File: src/rtl/rv32_mem_arbiter.sv
// rv32_mem_arbiter: shares one 32-bit memory bus between fetch and mem stage.
// Optional build macro RV32_ARB_ROUND_ROBIN_EN selects alternating priority.
module rv32_mem_arbiter (
    input  logic        clk,
    input  logic        reset,

    input  logic        instr_read_in,
    input  logic [31:0] instr_address_in,
    output logic        instr_ready_out,
    output logic [31:0] instr_read_value_out,

    input  logic        data_read_in,
    input  logic        data_write_in,
    input  logic [31:0] data_address_in,
    input  logic [3:0]  data_write_mask_in,
    input  logic [31:0] data_write_value_in,
    output logic        data_ready_out,
    output logic [31:0] data_read_value_out,

    output logic        bus_valid_out,
    output logic        bus_write_out,
    output logic [31:0] bus_address_out,
    output logic [3:0]  bus_write_mask_out,
    output logic [31:0] bus_write_value_out,
    input  logic [31:0] bus_read_value_in,
    input  logic        bus_ready_in
);

    typedef enum logic {
        GRANT_INSTR = 1'b0,
        GRANT_DATA  = 1'b1
    } grant_t;

    grant_t grant;
    grant_t next_grant;

    logic instr_req;
    logic data_req;
    logic complete;
    logic rearb;
    logic contend;
    logic only_data;
    logic only_instr;

    assign instr_req = instr_read_in;
    assign data_req  = data_read_in | data_write_in;

    assign contend    = instr_req & data_req;
    assign only_data  = data_req & ~instr_req;
    assign only_instr = instr_req & ~data_req;

    // Steer the current holder's transaction onto the bus
    always_comb begin
        bus_valid_out       = instr_req;
        bus_write_out       = 1'b0;
        bus_address_out     = instr_address_in;
        bus_write_mask_out  = 4'b0000;
        bus_write_value_out = 32'h0000_0000;
        if (grant == GRANT_DATA) begin
            bus_valid_out       = data_req;
            bus_write_out       = data_write_in;
            bus_address_out     = data_address_in;
            bus_write_mask_out  = data_write_in ? data_write_mask_in : 4'b0000;
            bus_write_value_out = data_write_value_in;
        end
    end

    assign complete = bus_valid_out & bus_ready_in;

    // A held transaction is never split; only idle or finishing holders yield
    assign rearb = ~bus_valid_out | complete;

    assign instr_ready_out = complete & (grant == GRANT_INSTR) & ~reset;
    assign data_ready_out  = complete & (grant == GRANT_DATA) & ~reset;

    assign instr_read_value_out = bus_read_value_in;
    assign data_read_value_out  = bus_read_value_in;

`ifdef RV32_ARB_ROUND_ROBIN_EN

    grant_t last_winner;

    // Pick the next holder; under contention the previous loser wins
    always_comb begin
        next_grant = grant;
        unique case (1'b1)
            contend:
                next_grant = (last_winner == GRANT_DATA) ?
                             GRANT_INSTR : GRANT_DATA;
            only_data:  next_grant = GRANT_DATA;
            only_instr: next_grant = GRANT_INSTR;
            default:    next_grant = grant;
        endcase
    end

    // Grant and last-winner registers, updated only at re-arbitration
    always_ff @(posedge clk or posedge reset) begin
        if (reset) begin
            grant       <= GRANT_INSTR;
            last_winner <= GRANT_INSTR;
        end else if (rearb) begin
            grant       <= next_grant;
            last_winner <= next_grant;
        end
    end

`else

    // Pick the next holder; the mem stage wins under contention
    always_comb begin
        next_grant = grant;
        unique case (1'b1)
            contend:    next_grant = GRANT_DATA;
            only_data:  next_grant = GRANT_DATA;
            only_instr: next_grant = GRANT_INSTR;
            default:    next_grant = grant;
        endcase
    end

    // Grant register, updated only at re-arbitration
    always_ff @(posedge clk or posedge reset) begin
        if (reset) begin
            grant <= GRANT_INSTR;
        end else if (rearb) begin
            grant <= next_grant;
        end
    end

`endif

endmodule
File: config.mk
export PLATFORM = ihp-sg13g2
export DESIGN_NAME = rv32_mem_arbiter
export DESIGN_NICKNAME = d
export VERILOG_FILES = /design/src/rtl/rv32_mem_arbiter.sv
export SDC_FILE = /design/constraint.sdc
export NUM_CORES = 1
export LEC_CHECK = 0
export ABC_AREA = 1
export ABC_CLOCK_PERIOD_IN_PS = 1200
export BUFFER_PORTS_ARGS = -buffer_cell sg13g2_buf_2
export CORE_AREA = 25 25 109 112
export DETAILED_ROUTE_END_ITERATION = 6
export DIE_AREA = 0 0 134 137
export MAX_ROUTING_LAYER = Metal4
export PLACE_DENSITY = 0.93
export SLEW_MARGIN = 40
export SYNTH_ARGS = -nofsm -noshare
export SYNTH_HDL_FRONTEND = slang
export SYNTH_SLANG_ARGS = --single-unit
File: constraint.sdc
create_clock -name clk -period 1.2 [get_ports clk]
set_input_delay 0.12 -clock clk [delete_from_list [all_inputs] [get_ports clk]]
set_output_delay 0.12 -clock clk [all_outputs]
set_load 0.02 [all_outputs]
==> results of run 1 <==
==> stage by stage <==
step | worst slack [ns] | area, um^2 | cells | power (uW)
floorplan | 0.475 | 2040 | 257 | 454
global placement | 0.284 | 3100 | 377 | 600
detailed placement | 0.240 | 3100 | 377 | 615
CTS | 0.236 | 3100 | 377 | 616
global route | 0.154 | 3100 | 377 | 663
finish | 0.238 | 3100 | 377 | 611
==> path summary, 6_finish.rpt <==
check | start | end | slack (ns) | cells past startpoint
setup / recovery | grant | bus_address_out[5] | 0.24 | 5
hold / removal | bus_read_value_in[24] | data_read_value_out[24] | 0.24 | 0
max in group asynchronous | reset | grant | 0.85 | 2
hold reg to reg | grant | grant | 0.50 | 4
min in group asynchronous | reset | grant | 0.33 | 2
setup reg to reg | grant | grant | 0.55 | 4
==> kinds of logic (layout without fill, tap and decap cells) <==
family	after synthesis	after routing	share of synthesized area [%]
flops	1	1	2.41
compound gates	33	33	14.7
buf+inv	144	264	54.1
simple gates	79	79	28.8
==> layer usage <==
metal,vias to the layer above,global-route usage (%)
Metal1,906,-
Metal4,0,0.244
Metal2,696,15.6
Metal3,32,11.0
Metal5,-,-
==> critical path: stages (launching register included) <==
cell and delay (ns):
dfrbpq_1 0.28, buf_8 0.14, buf_1 0.16, nand2_1 0.08, o21ai_1 0.06, buf_2 0.13
==> cell type report <==
type | count | area, um^2 | share of cell area (%)
Timing Repair Buffer | 195 | 1790 | 57.7
Multi-Input combinational cell | 112 | 885 | 28.6
Inverter | 69 | 377 | 12.2
Sequential cell | 1 | 49.0 | 1.58
==> cells in the mapped netlist <==
master | count | area, um^2
buf_8 | 1 | 23.6
o21ai_1 | 33 | 299
dfrbpq_1 | 1 | 49.0
nand2_1 | 67 | 486
nor2b_1 | 4 | 36.3
nand2_2 | 1 | 10.9
nor3_1 | 1 | 9.07
nor2_1 | 6 | 43.5
inv_1 | 68 | 370
buf_16 | 4 | 181
buf_1 | 64 | 464
inv_2 | 1 | 7.26
buf_2 | 6 | 54.4
==> power groups by stage <==
stage / clock network (uW) / registers (uW) / logic (uW)
2_1_floorplan: 0 / 45.8 / 408
3_3_place_gp: 0 / 48.9 / 552
3_5_place_dp: 0 / 49.2 / 565
4_1_cts: 0 / 49.2 / 567
5_1_grt: 0 / 49.9 / 613
==> flow_metrics.env, run 1 <==
export IMPL_critPathMaxFanout=8
export IMPL_relSlewSlack_pct=92.1
export IMPL_synth_cell_types=13
export IMPL_final_util_pct=44.6
export IMPL_grt_max_degree=9
export IMPL_grt_pass1_wl_um=13100
export IMPL_cellPowerDensity_nw_per_um2=197
export IMPL_first_global_vias=1651
export IMPL_rsz0062_at_grt="false"
export IMPL_dieArea_um2=18400
export IMPL_port_buffers=177
export IMPL_cp_arrival_ns=0.84
export IMPL_dp_hpwl_um=9100
export IMPL_outcome="complete, no violations"
export IMPL_slew_violations=0
export IMPL_gp_congestion=0.788
export IMPL_seq_power_uw=49.0
export IMPL_switchingPower_uw=311
export IMPL_ioPinCount=274
export IMPL_top_layer="Metal4"
export IMPL_die_h_um=137
export IMPL_metal2Wirelength_um=5040
export IMPL_setup_tns_ns=0
export IMPL_nFillCells=471
export IMPL_min_period_ns=0.962
export IMPL_fin_nets=517
export IMPL_antenna_found_initial=0
export IMPL_yosysSeqAreaShare_pct=2.41
export IMPL_drt_iter0_drc=105
export IMPL_swShare_pct=50.9
export IMPL_largest_reg_flops=1
export IMPL_rows=22
export IMPL_max_freq_mhz=1040
export IMPL_syn_mean_instance_area_um2=7.92
export IMPL_p_leak_uw=0.260
export IMPL_skew_ns=0
export IMPL_clk_pin_slew_ns=0
export IMPL_globalRouteTotalUtil_pct=9.10
export IMPL_wl_metal4_um=91
export IMPL_insertedDiodeCount=0
export IMPL_setup_viol=0
export IMPL_maxPowerGroup="combinational cells"
export IMPL_vias=1634
export IMPL_post_route_period_util_pct=80.2
export IMPL_core_um2=6950
export IMPL_cts_setup_buffers=0
export IMPL_wl_metal3_um=4510
export IMPL_cp_end_kind="output pin"
export IMPL_drtPass1Iterations=4
export IMPL_irDropWorstVdd_v=0.00134
export IMPL_syn_inst=257
export IMPL_comb_power_share_pct=92.0
export IMPL_drv_fanout=0
export IMPL_netlist_area_um2=2040
export IMPL_drc=0
export IMPL_layout_area_overhead_vs_synth_pct=52.3
export IMPL_holdBufCountCts=0
export IMPL_p_comb_uw=562
export IMPL_layout_commonest_cell="buf_2"
export IMPL_start_util_pct=29.3
export IMPL_worstPathRequired_ns=1.08
export IMPL_postRouteAntennaNets=0
export IMPL_p_int_uw=300
export IMPL_top_register="grant"
export IMPL_hp_class="in -> out"
export IMPL_layout_common_cells="179 x buf_2, 68 x inv_1, 67 x nand2_1"
export IMPL_postRouteWirelength_um=9640
export IMPL_worst_pin_slew_ns=0.197
export IMPL_ys_ff_latch=1
export IMPL_wire_per_inst_um=25.6
export IMPL_synth_net_count=395
export IMPL_cap_violations=0
export IMPL_nWellTaps=0
export IMPL_reg_largest_list="grant: 1 flops"
export IMPL_hold_ws_ns=0.240
export IMPL_ys_warn_count=1
export IMPL_insertion_delay_ns=0
export IMPL_sequentialPowerShare_pct=8.0
export IMPL_drive_gt1_share_pct=48.8
export IMPL_finalHoldViolCount=0
export IMPL_overflow=0
export IMPL_chipWidth_um=134
export IMPL_crit_type="reg -> out"
export IMPL_start_kind="flip-flop"
export IMPL_viasPerCell=4.33
export IMPL_cts_resized_gates=0
No activity file was read; power rests on OpenSTA's default activity.
==> inputs of run 2 (changes only) <==
ABC_CLOCK_PERIOD_IN_PS = 800   (was 1200)
CORE_AREA = 25 25 117 120   (was 25 25 109 112)
DIE_AREA = 0 0 142 145   (was 0 0 134 137)
PLACE_DENSITY = 0.83   (was 0.93)
clock period = 0.8 ns   (was 1.2 ns; I/O delays follow)
==> run 2 against run 1 <==
  * Global-route usage decreased by 1.1 points
  * Utilization shrank 6.3 points
  * Wire length is 1.2% higher
  * Total power rose by 54%
  * Critical path depth stayed put
  * Via count down 0.18%
  * Final cell count increased by 0.27%
  * Clock skew is the same
  * Critical endpoint is now bus_address_out[8]
==> flow_metrics.env, run 2 (synthesis gave the netlist of run 1 again) <==
export IMPL_outcome="complete, no violations"
export IMPL_switchingPower_uw=471
export IMPL_top_register="grant"
export IMPL_setup_viol=0
export IMPL_drive_gt1_share_pct=51.3
export IMPL_dieArea_um2=20600
export IMPL_postRouteAntennaNets=0
export IMPL_crit_top_cell="buf_8"
export IMPL_placed_area_um2=3140
export IMPL_maxPowerGroup="combinational cells"
export IMPL_max_stage_delay_ns=0.17
export IMPL_drc=0
export IMPL_dp_slack_ns=0.00495
export IMPL_port_buffers=177
export IMPL_cellPowerDensity_nw_per_um2=297
export IMPL_ioPinCount=274
export IMPL_cp_arrival_ns=0.66
export IMPL_gp_congestion=0.766
export IMPL_chipWidth_um=142
export IMPL_reg_largest_list="grant: 1 flops"
export IMPL_nWellTaps=0
export IMPL_post_route_period_util_pct=92.9
export IMPL_crit_chain="buf_8, buf_8, buf_8, o21ai_1, buf_2"
export IMPL_fin_nets=518
export IMPL_swShare_pct=49.9
export IMPL_p_leak_uw=0.343
export IMPL_worstPathRequired_ns=0.72
export IMPL_insertion_delay_ns=0
export IMPL_viasPerCell=4.31
export IMPL_seq_power_uw=70.5
export IMPL_slew_violations=0
export IMPL_layout_common_cells="183 x buf_2, 68 x inv_1, 67 x nand2_1"
export IMPL_min_period_ns=0.743
export IMPL_crit_type="reg -> out"
export IMPL_rows=24
export IMPL_insertedDiodeCount=0
export IMPL_wire_per_inst_um=25.8
export IMPL_clk_pin_slew_ns=0
export IMPL_cts_setup_buffers=0
export IMPL_start_kind="flip-flop"
export IMPL_sequentialPowerShare_pct=7.5
export IMPL_vias=1631
export IMPL_cap_violations=0
export IMPL_nFillCells=561
export IMPL_postRouteWirelength_um=9760
export IMPL_globalRouteTotalUtil_pct=8.04
export IMPL_die_h_um=145
export IMPL_critPathMaxFanout=8
export IMPL_critPathSlowestCell="dfrbpq_2"
export IMPL_worst_pin_slew_ns=0.106
export IMPL_relSlewSlack_pct=95.8
export IMPL_core_um2=8270
export IMPL_max_freq_mhz=1350
export IMPL_drtPass1Iterations=4
export IMPL_irDropWorstVdd_v=0.00224
export IMPL_layout_area_overhead_vs_synth_pct=55.8
export IMPL_comb_power_share_pct=92.5
export IMPL_antenna_found_initial=0
export IMPL_hp_class="in -> out"
export IMPL_drv_fanout=0
export IMPL_p_int_uw=472
export IMPL_first_global_vias=1674
export IMPL_start_util_pct=24.6
export IMPL_layout_commonest_cell="buf_2"
export IMPL_p_comb_uw=873
export IMPL_largest_reg_flops=1
export IMPL_grt_pass1_wl_um=12900
export IMPL_grt_max_degree=9
export IMPL_cp_end_kind="output pin"
export IMPL_dp_hpwl_um=9060
export IMPL_setup_slack_ns=0.0570
export IMPL_reg2reg_setup_slack_ns=0.10
export IMPL_drt_iter0_drc=105
export IMPL_skew_ns=0
export IMPL_overflow=0
export IMPL_fin_area_um2=3170
export IMPL_final_util_pct=38.3
export IMPL_finalHoldViolCount=0
## run 2: cell types whose count changed in the layout (fill, tap and decap cells not counted)
cell,change
buf_4,+3
dfrbpq_1,-1
buf_1,-8
dfrbpq_2,+1
buf_8,+2
buf_2,+4
## run 2: power groups by stage
stage / Sequential, uW / Clock, uW / Combinational, uW
2_1_floorplan: 68.7 / 0 / 612
3_3_place_gp: 69.1 / 0 / 849
3_5_place_dp: 69.2 / 0 / 870
4_1_cts: 69.2 / 0 / 873
5_1_grt: 71.0 / 0 / 950
## run 2: worst max-delay path: cells and delay by family (launching register included)
family | cells | cell delay (ns)
buffers and inverters | 4 | 0.37
DFF | 1 | 0.17
AOI/OAI and AO/OA | 1 | 0.11
## run 2: path summary, 6_finish.rpt
check,start,to,cells past startpoint
max,grant,bus_address_out[8],5
min,bus_read_value_in[22],data_read_value_out[22],0
max reg2reg,grant,grant,6
min reg2reg,grant,grant,6
max in group asynchronous,reset,grant,2
min in group asynchronous,reset,grant,2
## run 2: area by class of cell
type | instances | area [um^2] | area share (%)
inverter | 69 | 377 | 11.9
multi-input combinational | 112 | 885 | 27.9
sequential | 1 | 50.8 | 1.60
timing repair buffer | 196 | 1860 | 58.6
## run 2: timing repair
item / in CTS / in global routing
endpoints found under the setup margin: 0 / 34
hold buffers: 0 / 0
resized for setup: 0 / 10
## run 2: per-stage QoR
stage          TNS (ns)  total power (uW)  instances  hold slack (ns)
6_report              0               943        378            0.160
5_1_grt         -0.0151              1020        378            0.160
4_1_cts               0               942        378            0.160
3_5_place_dp          0               939        378            0.160
3_3_place_gp          0               918        378            0.160
2_1_floorplan         0               681        257            0.200
## run 2: metal layers
layer   GRT usage (%)  routed length, um  vias to the layer above
Metal1              -                  -                      904
Metal2           13.3               5030                      697
Metal3           10.1               4620                       30
Metal4          0.132                111                        0
Metal5              -                  0                        -
